This run uses the IHP SG13G2 PDK with a modified .lib file. The gates' delay, capacitance and power values were changed, so the results differ from those of the original IHP SG13G2. The other PDK files (.lef, .gds, wire RC) are unchanged.

==> src/rtl/serial_frame_pkg.sv <==
// rtl/serial_frame_pkg.sv - shared types and helpers for serial_frame_writer
package serial_frame_pkg;

    typedef enum logic [2:0] {
        ST_IDLE,
        ST_ADDR,
        ST_FETCH,
        ST_DATA,
        ST_ACK,
        ST_DONE
    } state_t;

    // A zero-length burst still carries one word; oversize requests clip to the max.
    function automatic int sat_burst(input int len, input int max_burst);
        if (len == 0)
            return 1;
        else if (len > max_burst)
            return max_burst;
        else
            return len;
    endfunction

    function automatic int bit_cnt_w(input int a_w, input int d_w);
        return $clog2(((a_w > d_w) ? a_w : d_w) + 1);
    endfunction

endpackage

==> src/rtl/serial_shift_out.sv <==
// rtl/serial_shift_out.sv - parallel-load shift register presenting one serial bit
module serial_shift_out #(
    parameter int W         = 8,
    parameter int MSB_FIRST = 1
) (
    input  logic         clk,
    input  logic         rst,
    input  logic         load,
    input  logic         shift,
    input  logic [W-1:0] din,
    output logic         bit_out
);

    logic [W-1:0] sr;

    always_ff @(posedge clk) begin
        if (!rst)
            sr <= '0;
        else if (load)
            sr <= din;
        else if (shift)
            sr <= (MSB_FIRST != 0) ? (sr << 1) : (sr >> 1);
    end

    assign bit_out = (MSB_FIRST != 0) ? sr[W-1] : sr[0];

endmodule

==> src/rtl/serial_frame_writer.sv <==
// rtl/serial_frame_writer.sv - address + data-burst serial transmitter; SERIAL_WRITER_ACK_EN adds per-word ack slots
module serial_frame_writer
    import serial_frame_pkg::*;
#(
    parameter int ADDR_W    = 8,
    parameter int DATA_W    = 8,
    parameter int MAX_BURST = 4,
    parameter int MSB_FIRST = 1
) (
    input  logic                             clk,
    input  logic                             rst,
    input  logic                             start_valid,
    output logic                             start_ready,
    input  logic [ADDR_W-1:0]                addr,
    input  logic [$clog2(MAX_BURST+1)-1:0]   burst_len,
    input  logic                             data_valid,
    output logic                             data_ready,
    input  logic [DATA_W-1:0]                data,
    output logic                             sda_out,
    output logic                             sda_oe,
    input  logic                             sda_in,
    output logic                             done,
    output logic                             nack
);

    localparam int MAX_W = (ADDR_W > DATA_W) ? ADDR_W : DATA_W;
    localparam int CNT_W = bit_cnt_w(ADDR_W, DATA_W);
    localparam int BL_W  = $clog2(MAX_BURST + 1);

    state_t           state, state_nx;
    logic [CNT_W-1:0] bit_cnt;
    logic [BL_W-1:0]  words_left;
    logic             start_hs, data_hs, last_bit, last_word, post_word, shifting;
    logic [MAX_W-1:0] addr_pad, data_pad;
    logic             sda_oe_d, done_d;

    assign start_ready = rst && (state == ST_IDLE);
    assign data_ready  = rst && (state == ST_FETCH);
    assign start_hs    = start_valid && start_ready;
    assign data_hs     = data_valid && data_ready;
    assign last_bit    = (bit_cnt == '0);
    assign last_word   = (words_left == BL_W'(1));
    assign shifting    = (state == ST_ADDR) || (state == ST_DATA);

`ifdef SERIAL_WRITER_ACK_EN
    logic ack_addr;
    logic nack_d;
    assign post_word = (state == ST_ACK) && !sda_in && !ack_addr;
`else
    logic unused_sda_in;
    assign unused_sda_in = sda_in;
    assign post_word     = (state == ST_DATA) && last_bit;
`endif

    always_ff @(posedge clk) begin
        if (!rst)
            state <= ST_IDLE;
        else
            state <= state_nx;
    end

    always_comb begin
        state_nx = state;
        case (state)
            ST_IDLE:  if (start_hs) state_nx = ST_ADDR;
`ifdef SERIAL_WRITER_ACK_EN
            ST_ADDR:  if (last_bit) state_nx = ST_ACK;
            ST_DATA:  if (last_bit) state_nx = ST_ACK;
            ST_ACK: begin
                if (sda_in)
                    state_nx = ST_DONE;
                else if (ack_addr)
                    state_nx = ST_FETCH;
                else
                    state_nx = last_word ? ST_DONE : ST_FETCH;
            end
`else
            ST_ADDR:  if (last_bit) state_nx = ST_FETCH;
            ST_DATA:  if (post_word) state_nx = last_word ? ST_DONE : ST_FETCH;
`endif
            ST_FETCH: if (data_valid) state_nx = ST_DATA;
            ST_DONE:  state_nx = ST_IDLE;
            default:  state_nx = ST_IDLE;
        endcase
    end

    always_ff @(posedge clk) begin
        if (!rst) begin
            bit_cnt    <= '0;
            words_left <= '0;
        end else begin
            if (start_hs) begin
                bit_cnt    <= CNT_W'(ADDR_W - 1);
                words_left <= BL_W'(sat_burst(int'(burst_len), MAX_BURST));
            end else if (data_hs) begin
                bit_cnt <= CNT_W'(DATA_W - 1);
            end else if (shifting && !last_bit) begin
                bit_cnt <= bit_cnt - 1'b1;
            end
            if (post_word)
                words_left <= words_left - 1'b1;
        end
    end

`ifdef SERIAL_WRITER_ACK_EN
    // Remembers whether the pending ack slot follows the address or a data word.
    always_ff @(posedge clk) begin
        if (!rst)
            ack_addr <= 1'b0;
        else if (state == ST_ADDR)
            ack_addr <= 1'b1;
        else if (state == ST_DATA)
            ack_addr <= 1'b0;
    end
`endif

    // Narrow words are padded so their first bit lands where the shifter emits from.
    assign addr_pad = (MSB_FIRST != 0) ? (MAX_W'(addr) << (MAX_W - ADDR_W)) : MAX_W'(addr);
    assign data_pad = (MSB_FIRST != 0) ? (MAX_W'(data) << (MAX_W - DATA_W)) : MAX_W'(data);

    serial_shift_out #(
        .W         (MAX_W),
        .MSB_FIRST (MSB_FIRST)
    ) u_shift (
        .clk     (clk),
        .rst     (rst),
        .load    (start_hs || data_hs),
        .shift   (shifting),
        .din     (start_hs ? addr_pad : data_pad),
        .bit_out (sda_out)
    );

    always_comb begin
        sda_oe_d = (state_nx == ST_ADDR) || (state_nx == ST_DATA);
        done_d   = (state_nx == ST_DONE);
`ifdef SERIAL_WRITER_ACK_EN
        nack_d   = (state == ST_ACK) && sda_in;
`endif
    end

    always_ff @(posedge clk) begin
        if (!rst) begin
            sda_oe <= 1'b0;
            done   <= 1'b0;
        end else begin
            sda_oe <= sda_oe_d;
            done   <= done_d;
        end
    end

`ifdef SERIAL_WRITER_ACK_EN
    always_ff @(posedge clk) begin
        if (!rst)
            nack <= 1'b0;
        else
            nack <= nack_d;
    end
`else
    assign nack = 1'b0;
`endif

endmodule

==> config.mk <==
export PLATFORM = ihp-sg13g2
export DESIGN_NAME = serial_frame_writer
export DESIGN_NICKNAME = d
export VERILOG_FILES = /design/src/rtl/serial_frame_pkg.sv /design/src/rtl/serial_shift_out.sv /design/src/rtl/serial_frame_writer.sv
export SDC_FILE = /design/constraint.sdc
export NUM_CORES = 1
export LEC_CHECK = 0
export BUFFER_PORTS_ARGS = -buffer_cell sg13g2_buf_4
export CAP_MARGIN = 15
export CORE_MARGIN = 24
export CORE_UTILIZATION = 40
export DETAILED_ROUTE_END_ITERATION = 8
export GPL_TIMING_DRIVEN = 1
export LIB_FILES = /design/modified/sg13g2_stdcell_typ_1p20V_25C.lib
export PLACE_DENSITY_LB_ADDON = 0.08
export RECOVER_POWER = 25
export SLEW_MARGIN = 10
export SYNTH_ARGS = -nofsm -noshare
export SYNTH_HDL_FRONTEND = slang
export SYNTH_SLANG_ARGS = --single-unit
==> constraint.sdc <==
create_clock -name clk -period 1.9 [get_ports clk]
set_input_delay 0.38 -clock clk [delete_from_list [all_inputs] [get_ports clk]]
set_output_delay 0.38 -clock clk [all_outputs]
set_load 0.02 [all_outputs]
==> ihp-sg13g2_excerpts/config.mk <==
# Some lines of ihp-sg13g2/config.mk
# The design's config.mk overrides what is set with ?=.
export DONT_USE_CELLS += \
sg13g2_lgcp_1 \
sg13g2_sighold \
sg13g2_slgcp_1 \
sg13g2_dfrbp_2
export IO_PLACER_V ?= Metal2
export IO_PLACER_H ?= Metal3
export MIN_ROUTING_LAYER    ?= Metal2
export MAX_ROUTING_LAYER    ?= Metal5
==> ihp-sg13g2_excerpts/tech.lef <==
# Some lines of ihp-sg13g2/lef/sg13g2_tech.lef
LAYER Metal1
  TYPE ROUTING ;
  DIRECTION HORIZONTAL ;
  PITCH 0.42 ;
  WIDTH 0.16 ;
END Metal1
LAYER Metal2
  TYPE ROUTING ;
  DIRECTION VERTICAL ;
  PITCH 0.48 ;
  WIDTH 0.20 ;
END Metal2
LAYER Metal3
  TYPE ROUTING ;
  DIRECTION HORIZONTAL ;
  PITCH 0.42 ;
  WIDTH 0.20 ;
END Metal3
LAYER Metal4
  TYPE ROUTING ;
  DIRECTION VERTICAL ;
  PITCH 0.48 ;
  WIDTH 0.20 ;
END Metal4
LAYER Metal5
  TYPE ROUTING ;
  DIRECTION HORIZONTAL ;
  PITCH 0.42 ;
  WIDTH 0.20 ;
END Metal5
# Some lines of ihp-sg13g2/lef/sg13g2_stdcell.lef
SITE CoreSite
  CLASS CORE ;
  SIZE 0.48 BY 3.78 ;
END CoreSite
==> ihp-sg13g2_excerpts/setRC.tcl <==
# Some lines of ihp-sg13g2/setRC.tcl
# kohm/um and pF/um, for estimates until the routed wires are extracted.
set_layer_rc -layer Metal2 -resistance 2.53519E-03 -capacitance 1.69121E-04
set_layer_rc -layer Metal3 -resistance 1.54329E-03 -capacitance 1.82832E-04
set_layer_rc -layer Metal4 -resistance 6.31424E-04 -capacitance 1.66454E-04
set_layer_rc -layer Metal5 -resistance 6.84051E-04 -capacitance 8.57431E-05
set_wire_rc -signal -resistance 2.07259E-03 -capacitance 1.73072E-04
set_wire_rc -clock -resistance 2.48603E-03 -capacitance 1.44812E-04
==> ihp-sg13g2_excerpts/modified/cells.lib <==
/* Modified .lib (not the original IHP SG13G2 values) */
/* An excerpt, not the whole library; the values are the modified ones that the flow read. Cells:
   for some kinds of gate, the type with the most total area after synthesis of run 1. Some cells of
   the worst setup path after layout of run 1 are included. Delay tables are given for some arcs of
   that path, cut to the rows and columns near its slews and loads. Of an arc's conditions, only
   those that set its delay on the path are kept. Further tables are examples, with their first few
   index points only. Everything else is left out. */
/* /design/modified/sg13g2_stdcell_typ_1p20V_25C.lib (modified) */
library (sg13g2_stdcell_typ_1p20V_25C) {
  delay_model : table_lookup;
  capacitive_load_unit (1,pf);
  leakage_power_unit : "1pW";
  time_unit : "1ns";
  voltage_unit : "1V";
  nom_voltage : 1.2;
  power_lut_template (POWER_7x7ds1) {
    variable_1 : input_transition_time;
    variable_2 : total_output_net_capacitance;
  }
  lu_table_template (TIMING_DELAY_7x7ds1) {
    variable_1 : input_net_transition;
    variable_2 : total_output_net_capacitance;
  }
  power_lut_template (passive_POWER_7x1ds1) {
    variable_1 : input_transition_time;
  }
  cell (sg13g2_a22oi_1) {
    area : 10.8486;
    cell_leakage_power : 63.8779;
    pin (Y) {
      direction : "output";
      function : "!((A1*A2)+(B1*B2))";
      timing () {
        related_pin : "B1";
        timing_sense : negative_unate;
        timing_type : combinational;
        when : "(A1 * !A2)";
        cell_fall (TIMING_DELAY_7x7ds1) {
          index_1 ("0.3294, 0.6408, 1.263");
          index_2 ("0.001, 0.0234, 0.039");
          values ( \
            "0.149871, 0.372064, 0.483815", \
            "0.189899, 0.490493, 0.627993", \
            "0.242356, 0.665873, 0.845748" \
          );
        }
      }
    }
    pin (A1) {
      direction : "input";
      capacitance : 0.00418987;
      rise_capacitance : 0.00415877;
      fall_capacitance : 0.00422098;
    }
    pin (A2) {
      direction : "input";
      capacitance : 0.00417918;
      rise_capacitance : 0.00424853;
      fall_capacitance : 0.00410985;
    }
    pin (B1) {
      direction : "input";
      capacitance : 0.00410112;
      rise_capacitance : 0.00428632;
      fall_capacitance : 0.00391595;
    }
    pin (B2) {
      direction : "input";
      capacitance : 0.00407078;
      rise_capacitance : 0.00415637;
      fall_capacitance : 0.0039852;
    }
  }
  cell (sg13g2_and3_1) {
    area : 12.7008;
    cell_leakage_power : 71.8644;
    pin (X) {
      direction : "output";
      function : "(A*B*C)";
      timing () {
        related_pin : "C";
        timing_sense : positive_unate;
        timing_type : combinational;
        cell_fall (TIMING_DELAY_7x7ds1) {
          index_1 ("0.0186, 0.0966");
          index_2 ("0.001, 0.0234");
          values ( \
            "0.0656686, 0.121418", \
            "0.102218, 0.15865" \
          );
        }
      }
    }
    pin (A) {
      direction : "input";
      capacitance : 0.00309358;
      rise_capacitance : 0.00308489;
      fall_capacitance : 0.00310225;
    }
    pin (B) {
      direction : "input";
      capacitance : 0.00306758;
      rise_capacitance : 0.00311897;
      fall_capacitance : 0.00301619;
    }
    pin (C) {
      direction : "input";
      capacitance : 0.00307743;
      rise_capacitance : 0.00314346;
      fall_capacitance : 0.00301139;
    }
  }
  cell (sg13g2_buf_4) {
    area : 14.5152;
    cell_leakage_power : 259.763;
    pin (X) {
      direction : "output";
      function : "A";
      timing () {
        related_pin : "A";
        timing_sense : positive_unate;
        timing_type : combinational;
        cell_rise (TIMING_DELAY_7x7ds1) {
          index_1 ("0.0186, 0.0966, 0.174");
          index_2 ("0.001, 0.0936, 0.156");
          values ( \
            "0.109129, 0.225567, 0.293361", \
            "0.173345, 0.291605, 0.359046", \
            "0.218786, 0.340854, 0.408035" \
          );
        }
      }
    }
    pin (A) {
      direction : "input";
      capacitance : 0.00362811;
      rise_capacitance : 0.00378202;
      fall_capacitance : 0.00347421;
    }
  }
  cell (sg13g2_dfrbpq_1) {
    area : 48.9888;
    cell_leakage_power : 265.468;
    pin (Q) {
      direction : "output";
      function : "IQ";
      timing () {
        related_pin : "CLK";
        timing_sense : non_unate;
        timing_type : rising_edge;
        cell_rise (TIMING_DELAY_7x7ds1) {
          index_1 ("0.0186, 0.0966");
          index_2 ("0.0234, 0.039, 0.0648");
          values ( \
            "0.294669, 0.35228, 0.447867", \
            "0.345404, 0.403168, 0.498279" \
          );
        }
      }
    }
    pin (CLK) {
      direction : "input";
      capacitance : 0.00376676;
      rise_capacitance : 0.00403832;
      fall_capacitance : 0.00344995;
      internal_power () {
        rise_power (passive_POWER_7x1ds1) {
          index_1 ("0.0186, 0.0966, 0.174");
          values ( \
            "0.015576, 0.0150313, 0.0150685" \
          );
        }
      }
    }
    pin (D) {
      direction : "input";
      capacitance : 0.00193068;
      rise_capacitance : 0.00191696;
      fall_capacitance : 0.00194442;
    }
    pin (RESET_B) {
      direction : "input";
      capacitance : 0.00691786;
      rise_capacitance : 0.00693136;
      fall_capacitance : 0.0069066;
    }
    ff (IQ,IQN) {
      clear : "RESET_B'";
      clocked_on : "CLK";
      next_state : "D";
    }
  }
  cell (sg13g2_inv_1) {
    area : 5.4432;
    cell_leakage_power : 40.9521;
    pin (Y) {
      direction : "output";
      function : "!(A)";
      timing () {
        related_pin : "A";
        timing_sense : negative_unate;
        timing_type : combinational;
        cell_rise (TIMING_DELAY_7x7ds1) {
          index_1 ("0.0186, 0.0966, 0.174");
          index_2 ("0.001, 0.0234, 0.039");
          values ( \
            "0.0215929, 0.0891417, 0.134544", \
            "0.0418251, 0.133748, 0.180959", \
            "0.0519323, 0.169082, 0.221799" \
          );
        }
      }
    }
    pin (A) {
      direction : "input";
      capacitance : 0.00324022;
      rise_capacitance : 0.0032987;
      fall_capacitance : 0.00318175;
    }
  }
  cell (sg13g2_mux2_1) {
    area : 18.144;
    cell_leakage_power : 172.437;
    pin (X) {
      direction : "output";
      function : "(!S*A0)+(S*A1)";
      timing () {
        related_pin : "S";
        timing_sense : negative_unate;
        timing_type : combinational;
        when : "(A0 * !A1)";
        cell_fall (TIMING_DELAY_7x7ds1) {
          index_1 ("0.0966, 0.174, 0.3294");
          index_2 ("0.001, 0.0234");
          values ( \
            "0.21327, 0.295116", \
            "0.23965, 0.32135", \
            "0.27749, 0.359306" \
          );
        }
      }
      internal_power () {
        related_pin : "S";
        rise_power (POWER_7x7ds1) {
          index_1 ("0.0186, 0.0966, 0.174");
          index_2 ("0.001, 0.0234, 0.039");
          values ( \
            "0.0159751, 0.016645, 0.0166934", \
            "0.0158144, 0.0164502, 0.016553", \
            "0.0157594, 0.0162707, 0.0163791" \
          );
        }
      }
    }
    pin (A0) {
      direction : "input";
      capacitance : 0.00328105;
      rise_capacitance : 0.00333115;
      fall_capacitance : 0.00323093;
    }
    pin (A1) {
      direction : "input";
      capacitance : 0.00340384;
      rise_capacitance : 0.00345374;
      fall_capacitance : 0.00335394;
    }
    pin (S) {
      direction : "input";
      capacitance : 0.00595937;
      rise_capacitance : 0.00601398;
      fall_capacitance : 0.00590476;
    }
  }
  cell (sg13g2_nand2_1) {
    area : 7.2576;
    cell_leakage_power : 34.1232;
    pin (Y) {
      direction : "output";
      function : "!(A*B)";
      timing () {
        related_pin : "A";
        timing_sense : negative_unate;
        timing_type : combinational;
        cell_rise (TIMING_DELAY_7x7ds1) {
          index_1 ("0.0186, 0.0966, 0.174");
          index_2 ("0.001, 0.0234, 0.039");
          values ( \
            "0.0265801, 0.101627, 0.152212", \
            "0.0511356, 0.15153, 0.20392", \
            "0.0633898, 0.19107, 0.249718" \
          );
        }
      }
    }
    pin (A) {
      direction : "input";
      capacitance : 0.00346312;
      rise_capacitance : 0.00351317;
      fall_capacitance : 0.00341306;
    }
    pin (B) {
      direction : "input";
      capacitance : 0.00357374;
      rise_capacitance : 0.00371524;
      fall_capacitance : 0.00343224;
    }
  }
  cell (sg13g2_nor2_1) {
    area : 7.2576;
    cell_leakage_power : 40.6325;
    pin (Y) {
      direction : "output";
      function : "!(A+B)";
      timing () {
        related_pin : "A";
        timing_sense : negative_unate;
        timing_type : combinational;
        cell_rise (TIMING_DELAY_7x7ds1) {
          index_1 ("0.0186, 0.0966");
          index_2 ("0.039, 0.0648");
          values ( \
            "0.333624, 0.521816", \
            "0.373534, 0.562488" \
          );
        }
      }
    }
    pin (A) {
      direction : "input";
      capacitance : 0.00440899;
      rise_capacitance : 0.00436766;
      fall_capacitance : 0.00445031;
    }
    pin (B) {
      direction : "input";
      capacitance : 0.00423264;
      rise_capacitance : 0.00433952;
      fall_capacitance : 0.00412574;
    }
  }
  cell (sg13g2_o21ai_1) {
    area : 9.072;
    cell_leakage_power : 105.111;
    pin (Y) {
      direction : "output";
      function : "!((A1+A2)*B1)";
      timing () {
        related_pin : "A2";
        timing_sense : negative_unate;
        timing_type : combinational;
        cell_rise (TIMING_DELAY_7x7ds1) {
          index_1 ("0.0966, 0.174, 0.3294");
          index_2 ("0.001, 0.0234");
          values ( \
            "0.0826236, 0.236872", \
            "0.102029, 0.269587", \
            "0.130026, 0.330402" \
          );
        }
      }
      internal_power () {
        related_pin : "B1";
        rise_power (POWER_7x7ds1) {
          index_1 ("0.0186, 0.0966, 0.174");
          index_2 ("0.001, 0.0234, 0.039");
          values ( \
            "0.00248564, 0.00323941, 0.00322822", \
            "0.00226054, 0.00289299, 0.00295019", \
            "0.00247817, 0.00268068, 0.00288081" \
          );
        }
      }
    }
    pin (A1) {
      direction : "input";
      capacitance : 0.00441673;
      rise_capacitance : 0.00453808;
      fall_capacitance : 0.00429539;
    }
    pin (A2) {
      direction : "input";
      capacitance : 0.00437619;
      rise_capacitance : 0.00462108;
      fall_capacitance : 0.00413129;
    }
    pin (B1) {
      direction : "input";
      capacitance : 0.00420462;
      rise_capacitance : 0.0043225;
      fall_capacitance : 0.00408673;
    }
  }
  cell (sg13g2_tiehi) {
    area : 7.2576;
    cell_leakage_power : 48.1949;
    pin (L_HI) {
      direction : "output";
      function : "1";
    }
  }
  cell (sg13g2_xnor2_1) {
    area : 14.5152;
    cell_leakage_power : 105.174;
    pin (Y) {
      direction : "output";
      function : "!(A^B)";
      timing () {
        related_pin : "A";
        timing_sense : non_unate;
        timing_type : combinational;
        cell_rise (TIMING_DELAY_7x7ds1) {
          index_1 ("0.0186, 0.0966");
          index_2 ("0.001, 0.0234");
          values ( \
            "0.0565719, 0.193872", \
            "0.0852153, 0.227326" \
          );
        }
      }
    }
    pin (A) {
      direction : "input";
      capacitance : 0.00652128;
      rise_capacitance : 0.00655978;
      fall_capacitance : 0.00648278;
    }
    pin (B) {
      direction : "input";
      capacitance : 0.00590244;
      rise_capacitance : 0.00592715;
      fall_capacitance : 0.00587773;
    }
  }
}
(results with the modified .lib)
Use of the excerpt's cells after synthesis of run 1:

Cells by type
* dfrbpq_1: count 19, area 930.8 sq um
* mux2_1: count 9, area 163.3 sq um
* o21ai_1: count 11, area 99.8 sq um
* a22oi_1: count 9, area 97.6 sq um
* nand2_1: count 11, area 79.8 sq um
* inv_1: count 8, area 43.5 sq um
* nor2_1: count 5, area 36.3 sq um
* buf_4: count 2, area 29.0 sq um
* and3_1: count 2, area 25.4 sq um
* xnor2_1: count 1, area 14.5 sq um
* tiehi: count 1, area 7.3 sq um
* types not in the excerpt (16): count 41, area 422.8 sq um
* total: count 119, area 1950.1 sq um

Slew, load and delay along the final worst setup path of run 1:

Extracted parasitics: loads include the wires, and delays are computed at the effective capacitance, not at the whole load.

* path type: register to register
* clock arrival at the launching flip-flop: 0.3119 ns

Arcs
* dfrbpq_1: arc CLK to Q, edge in and out rise to rise, input wire delay 0.0000 ns, input slew 0.0680 ns, fanout 5, output load 0.0279 pF, cell delay 0.3432 ns, output arrival 0.6551 ns
* mux2_1: arc S to X, edge in and out rise to fall, input wire delay 0.0005 ns, input slew 0.1583 ns, fanout 2, output load 0.0080 pF, cell delay 0.2597 ns, output arrival 0.9153 ns
* and3_1: arc C to X, edge in and out fall to fall, input wire delay 0.0000 ns, input slew 0.0590 ns, fanout 3, output load 0.0195 pF, cell delay 0.1306 ns, output arrival 1.0459 ns
* nor2_1: arc A to Y, edge in and out fall to rise, input wire delay 0.0004 ns, input slew 0.0680 ns, fanout 7, output load 0.0412 pF, cell delay 0.3749 ns, output arrival 1.4213 ns
* a22oi_1: arc B1 to Y, edge in and out rise to fall, input wire delay 0.0009 ns, input slew 0.4422 ns, fanout 1, output load 0.0099 pF, cell delay 0.2639 ns, output arrival 1.6861 ns
* o21ai_1: arc A2 to Y, edge in and out fall to rise, input wire delay 0.0002 ns, input slew 0.1977 ns, fanout 1, output load 0.0026 pF, cell delay 0.1189 ns, output arrival 1.8052 ns

* arrival time: 1.8052 ns
* required time: 2.0476 ns
* slack: 0.2424 ns

(results with the modified .lib)
==> results of run 1 <==
cell usage after synthesis:
cell type,number
nor2b_2,1
mux2_2,1
a22oi_1,9
inv_1,8
nand2b_1,4
nor3_1,2
a21oi_1,10
tiehi,1
nor4_2,1
a21o_1,1
buf_8,1
buf_2,1
nand3_1,8
nor2b_1,2
and2_1,1
nand2_1,11
buf_4,2
nor4_1,3
nor3_2,1
xnor2_1,1
nor2_1,5
dfrbpq_1,19
tielo,1
and3_1,2
mux2_1,9
buf_1,3
o21ai_1,11
cells by family (layout without fill, tap and decap cells):
family          Yosys count  count (layout)  synth area share [%]
xor+xnor                  1               1                 0.744
simple gates             41              41                  19.4
compound gates           31              31                  15.4
flops                    19              19                  47.7
mux                      10              10                  9.40
buf+inv                  15              50                  6.51
other cells               2              20                 0.744
where the power goes:
part / internal (mW) / switching [mW]
registers: 0.844 / 0.0281
logic: 0.119 / 0.103
clock network: 0.152 / 0.106
worst min path at each step:
stage / start / to / slack [ns] / depth (start not counted)
floorplan: words_left[2] / state[2] / 0.39 / 1
global placement: words_left[2] / state[2] / 0.41 / 1
detailed placement: words_left[2] / state[2] / 0.42 / 1
CTS: rst / bit_cnt[2] / 0.30 / 3
global route: rst / bit_cnt[2] / 0.31 / 3
finish: rst / bit_cnt[2] / 0.31 / 3
per-stage QoR:
step / power (mW) / utilization, % / area [um^2] / setup WS (ns)
2_1_floorplan: 1.04 / - / 2080 / 0.297
3_3_place_gp: 1.11 / 54.9 / 2460 / 0.132
3_5_place_dp: 1.12 / 54.9 / 2460 / 0.102
4_1_cts: 1.37 / 56.9 / 2540 / 0.212
5_1_grt: 1.41 / 56.1 / 2510 / 0.0633
6_report: 1.35 / 56.1 / 2510 / 0.242
registers in the layout (all words and copies together) (netlist names):
| register | cells |
|---|---|
| sda_oe | 1 |
| u_shift.sr | 8 |
| words_left | 3 |
| state | 3 |
| bit_cnt | 4 |
routing by layer:
layer / vias up / share of wire (%) / wire length, um
Metal2: 382 / 57 / 2110
Metal1: 520 / - / -
Metal3: 4 / 43 / 1590
Metal5: - / 0 / 0
Metal4: 0 / 0.43 / 16
critical path, delay by kind of cell (launching register included):
kind | cells | cell delay [ns]
AO/OA/AOI/OAI | 2 | 0.38
flip-flops | 1 | 0.34
multiplexers | 1 | 0.26
AND/OR/NAND/NOR | 2 | 0.50
cell type report:
class / instances / area [um^2] / share of cell area (%)
multi-input combinational: 83 / 864 / 34.4
tie: 20 / 145 / 5.79
sequential: 19 / 931 / 37.1
inverter: 8 / 43.5 / 1.74
clock buffer: 6 / 87.1 / 3.47
timing repair buffer: 36 / 437 / 17.4
==> reports/results.tsv, run 1 <==
metric	value	unit
crit path time final	1.66	ns
Clock Skews	0.00499	ns
GR Layer Usage Metal2	10.4	%
initial DRC count	40	
TritonCTS Buffers	5	
Clock transition at path regs	0.07	ns
CP Data Arrival Time	1.81	ns
core box area	4470	um^2
Clk Latency, worst-skew pair	0.32	ns
RSZ-0062 raised after global routing	false	
Max Fclk	603	MHz
worst vdd ir	4.96	mV
commonest cells after routing, fill and taps aside	buf_4, dfrbpq_1, tiehi	
Slowest-stage cell, CP	nor2_1	
R2R Path End	u_shift.sr[3]	
Worst Setup EP	u_shift.sr[3]	
average size of a mapped cell	16.4	um^2
most used routing layer	Metal2	
Die Width	118	um
Worst-Margin Slew	0.442	ns
Max-cap violations	0	
period utilization	87.2	%
most area-hungry cell type in the Yosys netlist	dfrbpq_1	
DP Wirelength	2980	um
Cell Area, Synth	1950	um^2
P_leak	103	nW
number of global-route vias before repair	993	
via count	906	
number of remaining DRC errors	0	
total power per unit cell area	539	nW/um^2
Yosys top cell area share	47.7	%
Fin. Hold Viols	0	
Yosys warnings	1	
Inst Count DP	166	
status	finished clean	
Synth Instances	119	
largest cells by area after synthesis	dfrbpq_1, mux2_1, o21ai_1, a22oi_1, a21oi_1	
n_diodes	0	
initial antenna violation count	0	
wire per inst	21.6	um
Max stage delay on crit path	0.37	ns
total clock sinks	19	
Reg2Reg Launch Point	state[1]	
drt pass-1 iters	4	
crit path kind	flip-flop to flip-flop	
hold_buf cts	0	
Filler cells	273	
TritonCTS clock tree	built	
total track usage	4.06	%
max-fanout violation count	0	
clock tree buffer depth	2	
# setup viols final	0	
area delta synth->final	28.6	%
CP endpoint kind	flip-flop	
Avg Vias per Cell	5.27	
R2R depth	5	
IO Port Bufs	27	
post-CTS setup buffer count	0	
largest net degree at the start of global routing	9	
Rows	17	
die height	118	um
r2r setup slk	0.24	ns
Final Hold Slack	0.310	ns
routability-driven placement congestion ratio	0.480	
share of cells above drive strength 1	19.2	%
TNS Setup	0	ns
CP Cell Sequence	mux2_1, and3_1, nor2_1, a22oi_1, o21ai_1	
Max FO, Critical Path	7	
CP Launch Type	flip-flop	
sequential fraction of the synthesis area	47.7	%
Yosys reg bits	19	
DRT Wirelength	3710	um
global-route wire length before repair	6120	um
slew margin rel.	82.4	%
GR Util Metal4	0	%
die area	13900	um^2
GR Overflow Total	0	
Slew Limit Fails	0	
Critical path origin	state[1]	
CTS root buf	buf_4	
Synth cell types	27	
Metal3 usage	6.30	%
antenna viol nets, final	0	
Initial Utilization	43.6	%
I/O Pins	30	
NumNets Final	197	
leading cell type in the layout, fill and taps excluded	buf_4	
CTS resizes	0	
Post-Layout Cell Count	172	
required time worst endpoint	2.05	ns
Max H-tree Level	2	
well-tap cell count	0	
worst min path class	input pin to flip-flop	
(Power assumes the default switching activity.)
==> inputs of run 2 (changes only) <==
clock period = 1.5 ns   (was 1.9 ns; I/O delays follow)
(results with the modified .lib)
==> run 2 against run 1 <==
Clock power rose by 27%. Critical path depth fell by 1. Sequential cell count did not move. Clock skew rose by 0.0038 ns. Count of clock-buffer cells in the layout did not move.
==> reports/results.tsv, run 2 (synthesis gave the netlist of run 1 again) <==
metric	value	unit	change
Switch Pwr	327	uW	+38%
NumNets Final	221		+12%
area delta synth->final	43.8	%	
Clock transition at path regs	0.07	ns	about the same
via count	1029		+14%
antenna viol nets, final	0		unchanged
wire per inst	21.2	um	-1.7%
crit path kind	flip-flop to primary output		
Regs by FF count	u_shift.sr (8), bit_cnt (4)		
drt pass-1 iters	4		unchanged
global-route wire length before repair	6420	um	+4.9%
number of global-route vias before repair	1049		+5.6%
slew margin rel.	87.4	%	+5.0 points
P_leak	93.9	nW	-9.2%
Inst Count DP	182		+9.6%
Highest Signal Layer	Metal4		
required time worst endpoint	1.20	ns	-0.85 ns
Fin. Hold Viols	0		unchanged
max-fanout violation count	0		unchanged
total clock sinks	19		unchanged
worst slack at placement	-0.0849	ns	-0.187 ns
R2R depth	6		+1
DP Wirelength	3280	um	+10%
hold-critical path depth	3		unchanged
Hold Path Sink	words_left[2]		
worst setup margin	0.0402	ns	-0.202 ns
period utilization	97.3	%	
R2R Path End	words_left[2]		
CP endpoint kind	primary output		
TritonCTS Buffers	5		unchanged
initial DRC count	55		+38%
IO Port Bufs	27		unchanged
total track usage	4.22	%	+0.17 points
r2r setup slk	0.06	ns	-0.18 ns
RSZ-0062 raised after global routing	true		
Worst-Margin Slew	0.317	ns	-0.125 ns
crit path time final	1.46	ns	
status	finished clean		
initial antenna violation count	0		unchanged
CP Cell Sequence	nor2b_2, buf_2, and2_1, buf_8		
Clk Latency, worst-skew pair	0.32	ns	about the same
Clock Skews	0.00878	ns	+0.00378 ns
core box area	4470	um^2	unchanged
largest net degree at the start of global routing	8		-1
well-tap cell count	0		unchanged
total power per unit cell area	639	nW/um^2	+18%
GR Overflow Total	0		unchanged
CTS root buf	buf_4		
CP Data Arrival Time	1.16	ns	-0.65 ns
Slowest-stage cell, CP	dfrbpq_2		
hold_buf cts	0		unchanged
Seq pwr share	61.7	%	-2.7 points
Rows	17		unchanged
clock tree buffer depth	2		unchanged
Max FO, Critical Path	6		-1
Cell Int Power	1.46	mW	+31%
Initial Utilization	43.6	%	unchanged
commonest cells after routing, fill and taps aside	buf_4, buf_1, tiehi		
share of cells above drive strength 1	30.1	%	+11 points
Comb power frac	20.0	%	+3.5 points
Post-Layout Cell Count	196		+14%
die area	13900	um^2	unchanged
Metal4 wire len	46	um	+190%
Die Width	118	um	unchanged
worst min path class	input pin to flip-flop		
DRT Wirelength	4160	um	+12%
Max Fclk	685	MHz	
max FFs per register	8		unchanged
DRT Metal2 WL	2340	um	+11%
# setup viols final	0		unchanged
CP Launch Type	flip-flop		
Max-cap violations	0		unchanged
switching share of power	18.3	%	+0.72 points
n_diodes	0		unchanged
Slew Limit Fails	0		unchanged
worst vdd ir	5.37	mV	+8.3%
Max stage delay on crit path	0.33	ns	-0.04 ns
Avg Vias per Cell	5.25		-0.33%
I/O Pins	30		unchanged
routability-driven placement congestion ratio	0.479		-0.13%
number of remaining DRC errors	0		unchanged
min-delay src	burst_len[2]		
leading cell type in the layout, fill and taps excluded	buf_4		
Final Core Density	62.7	%	+6.7 points
Reg2Reg Launch Point	bit_cnt[3]		
die height	118	um	unchanged
Clk network pwr share	18.3	%	-0.8 points
TNS Setup	0	ns	unchanged
TritonCTS clock tree	built		
Max H-tree Level	2		unchanged
Metal3 wire length	1770	um	+11%
Reg with most FFs	u_shift.sr		
Final Power	1.79	mW	+32%
-- run 2: layout make-up --
cell class	instances	area [um^2]
clock buffers	6	87.1
fillers	241	1670
inverters	8	43.5
multi-input cells	83	924
flip-flops and latches	19	940
tie cells	20	145
repair buffers	60	666
-- run 2: worst max-delay path, delay by kind of cell, from the launching register on --
| kind | cells | cell delay (ns) |
|---|---|---|
| buffers and inverters | 2 | 0.30 |
| flip-flops | 1 | 0.33 |
| AND/OR/NAND/NOR | 2 | 0.22 |
-- run 2: through the flow --
stage          hold WS, ns  instance area, um^2
5_1_grt              0.263                 2810
3_3_place_gp         0.410                 2600
6_report             0.276                 2810
4_1_cts              0.267                 2720
2_1_floorplan        0.389                 2090
3_5_place_dp         0.411                 2600
-- run 2: routing by layer --
layer | up-vias | GRT usage (%)
Metal5 | - | 0
Metal4 | 0 | 0
Metal3 | 10 | 6.60
Metal2 | 452 | 10.8
Metal1 | 567 | -
-- run 2: how the worst max path moves through the flow --
| stage | from | endpoint | slack, ns | cells after the start |
|---|---|---|---|---|
| 2_1_floorplan | bit_cnt[2] | words_left[2] | -0.006 | 5 |
| 3_3_place_gp | state[0] | u_shift.sr[2] | -0.02 | 5 |
| 3_5_place_dp | rst | words_left[0] | -0.08 | 7 |
| 4_1_cts | state[1] | data_ready | -0.002 | 3 |
| 5_1_grt | bit_cnt[3] | words_left[2] | -0.03 | 6 |
| 6_report | state[2] | start_ready | 0.04 | 4 |
-- run 2: power groups by stage --
stage                     Combinational (mW)  Sequential (mW)  Clock (mW)
after global routing                   0.385             1.11       0.366
final                                  0.358             1.11       0.328
after floorplan                        0.205             1.12           0
after global placement                 0.325             1.12           0
after detailed placement               0.330             1.12           0
after CTS                              0.337             1.10       0.338
-- run 2: timing repair --
item                                    in CTS  in global routing
setup buffers                                2                  7
pin swaps                                    1                  5
resized for setup                            5                 14
endpoints found under the setup margin      11                 17
==> inputs of run 3 (changes only) <==
CORE_MARGIN = 20   (was 24)
SKIP_CTS_REPAIR_TIMING = 1   (was default)
(results with the modified .lib)
==> run 3 against run 2 <==
The run now ends with negative setup slack unresolved. Count of clock-buffer cells in the layout is the same. Largest power group unchanged. Power up 0.56%. Critical endpoint is now data_ready. Largest cell class unchanged. Critical path depth is 1 lower. Sequential cell count unchanged. Fmax is 3.7% lower. Cell count rose by 3.1%. Hold slack got worse by 0.0063 ns.
==> reports/results.tsv, run 3 (synthesis gave the netlist of run 1 again) <==
metric	value	unit	change
Max Fclk	660	MHz	-3.7%
I/O Pins	30		unchanged
TritonCTS clock tree	built		
CP Buf/Inv Count	2		unchanged
routability-driven placement congestion ratio	0.529		+10%
worst vdd ir	5.96	mV	+11%
max-fanout violation count	0		unchanged
multi-input logic area	920	um^2	-0.39%
Clk network pwr share	18.1	%	-0.2 points
Max-cap violations	0		unchanged
Metal4 wire len	147	um	+220%
Fin. Hold Viols	0		unchanged
core box area	4470	um^2	unchanged
via count	1032		+0.29%
CP Cell Sequence	buf_1, nor4_2, buf_4		
IO Port Bufs	27		unchanged
Die Width	110	um	-6.8%
well-tap cell count	0		unchanged
period utilization	101	%	+3.7 points
Switch Pwr	329	uW	+0.49%
# setup viols final	3		+3
Clk Latency, worst-skew pair	0.32	ns	about the same
Max FO, Critical Path	4		-2
CP Data Arrival Time	1.22	ns	+0.06 ns
DRT Metal2 WL	2420	um	+3.0%
Seq pwr share	61.4	%	-0.3 points
Avg Vias per Cell	5.11		-2.7%
Regs by FF count	u_shift.sr (8), bit_cnt (4)		
Clock transition at path regs	0.07	ns	about the same
Area after DPL	2640	um^2	+1.6%
Initial Utilization	43.6	%	unchanged
CP endpoint kind	primary output		
initial DRC count	63		+15%
Final Core Density	63.9	%	+1.1 points
clock tree buffer depth	2		unchanged
switching share of power	18.2	%	about the same
die area	12100	um^2	-13%
Cell Int Power	1.47	mW	+0.58%
NumNets Final	227		+2.7%
worst min path class	input pin to flip-flop		
required time worst endpoint	1.20	ns	about the same
sequential cell area	938	um^2	-0.19%
Final Power	1.80	mW	+0.56%
total track usage	4.87	%	+0.65 points
n_diodes	0		unchanged
Slowest-stage cell, CP	dfrbpq_2		
largest net degree at the start of global routing	9		+1
commonest cells after routing, fill and taps aside	buf_4, buf_1, tiehi		
Slew Limit Fails	0		unchanged
max FFs per register	8		unchanged
initial antenna violation count	0		unchanged
Metal3 wire length	1660	um	-5.9%
global-route wire length before repair	6300	um	-1.9%
Comb power frac	20.6	%	+0.6 points
P_leak	92.3	nW	-1.7%
total clock sinks	19		unchanged
Top Family by Delay on Critical Path	buffers and inverters		
DRT Wirelength	4230	um	+1.6%
total power per unit cell area	631	nW/um^2	-1.2%
area delta synth->final	46.4	%	
number of remaining DRC errors	0		unchanged
drt pass-1 iters	4		unchanged
crit path time final	1.52	ns	+0.0555 ns
Reg with most FFs	u_shift.sr		
fin area	2860	um^2	+1.8%
Final Hold Slack	0.269	ns	-0.00630 ns
Max stage delay on crit path	0.29	ns	-0.04 ns
Worst-Margin Slew	0.294	ns	-0.0226 ns
status	finished, violations left		
share of cells above drive strength 1	28.2	%	-1.9 points
DP Wirelength	3120	um	-4.7%
GR Overflow Total	0		unchanged
crit path kind	flip-flop to primary output		
slew margin rel.	88.3	%	+0.90 points
CTS root buf	buf_4		
RSZ-0062 raised after global routing	true		
Max H-tree Level	2		unchanged
worst setup margin	-0.0152	ns	-0.0555 ns
Clock Skews	0.00245	ns	-0.00633 ns
CP Launch Type	flip-flop		
number of global-route vias before repair	1005		-4.2%
failing checks	negative setup slack		
Rows	17		unchanged
Filler cells	231		-4.1%
wire per inst	20.9	um	-1.4%
die height	110	um	-6.8%
antenna viol nets, final	0		unchanged
TritonCTS Buffers	5		unchanged
[run 3: power by group through the flow]
| stage | clock [mW] | combinational [mW] | sequential [mW] |
|---|---|---|---|
| floorplan | 0 | 0.205 | 1.12 |
| global placement | 0 | 0.335 | 1.12 |
| detailed placement | 0 | 0.341 | 1.12 |
| CTS | 0.334 | 0.342 | 1.10 |
| global route | 0.354 | 0.399 | 1.11 |
| finish | 0.325 | 0.370 | 1.11 |
[run 3: worst reg2reg max path, stage by stage, from the launching register on]
cell	delay, ns
dfrbpq_2	0.29
nor2b_2	0.09
buf_2	0.16
buf_2	0.13
buf_1	0.10
buf_1	0.11
buf_1	0.12
buf_1	0.12
buf_1	0.12
and3_1	0.10
[run 3: worst paths after layout]
path	startpoint	endpoint	slack [ns]	cells past startpoint
setup / recovery	state[2]	data_ready	-0.02	3
hold / removal	burst_len[2]	words_left[2]	0.27	3
setup reg to reg	state[2]	state[1]	0	9
hold reg to reg	bit_cnt[3]	bit_cnt[3]	0.43	2
[run 3: routing by layer]
layer / vias up / part of all wire (%) / global-route usage (%)
Metal5: - / 0 / 0
Metal2: 430 / 57 / 13.1
Metal3: 20 / 39 / 7.18
Metal4: 0 / 3.5 / 0
Metal1: 582 / - / -
[run 3: area by class of cell]
| cell class | count | share of cell area, % |
|---|---|---|
| Clock buffer | 6 | 3.05 |
| Sequential cell | 19 | 32.8 |
| Multi-Input combinational cell | 83 | 32.2 |
| Tie cell | 20 | 5.08 |
| Timing Repair Buffer | 66 | 25.3 |
| Inverter | 8 | 1.52 |
[run 3: stage by stage]
step,instances,setup WS (ns),TNS (ns)
detailed placement,186,-0.0544,-0.348
global placement,186,-0.0451,-0.206
finish,202,-0.0152,-0.0239
floorplan,137,-0.00642,-0.00642
CTS,192,-0.101,-0.757
global route,202,-0.131,-0.695
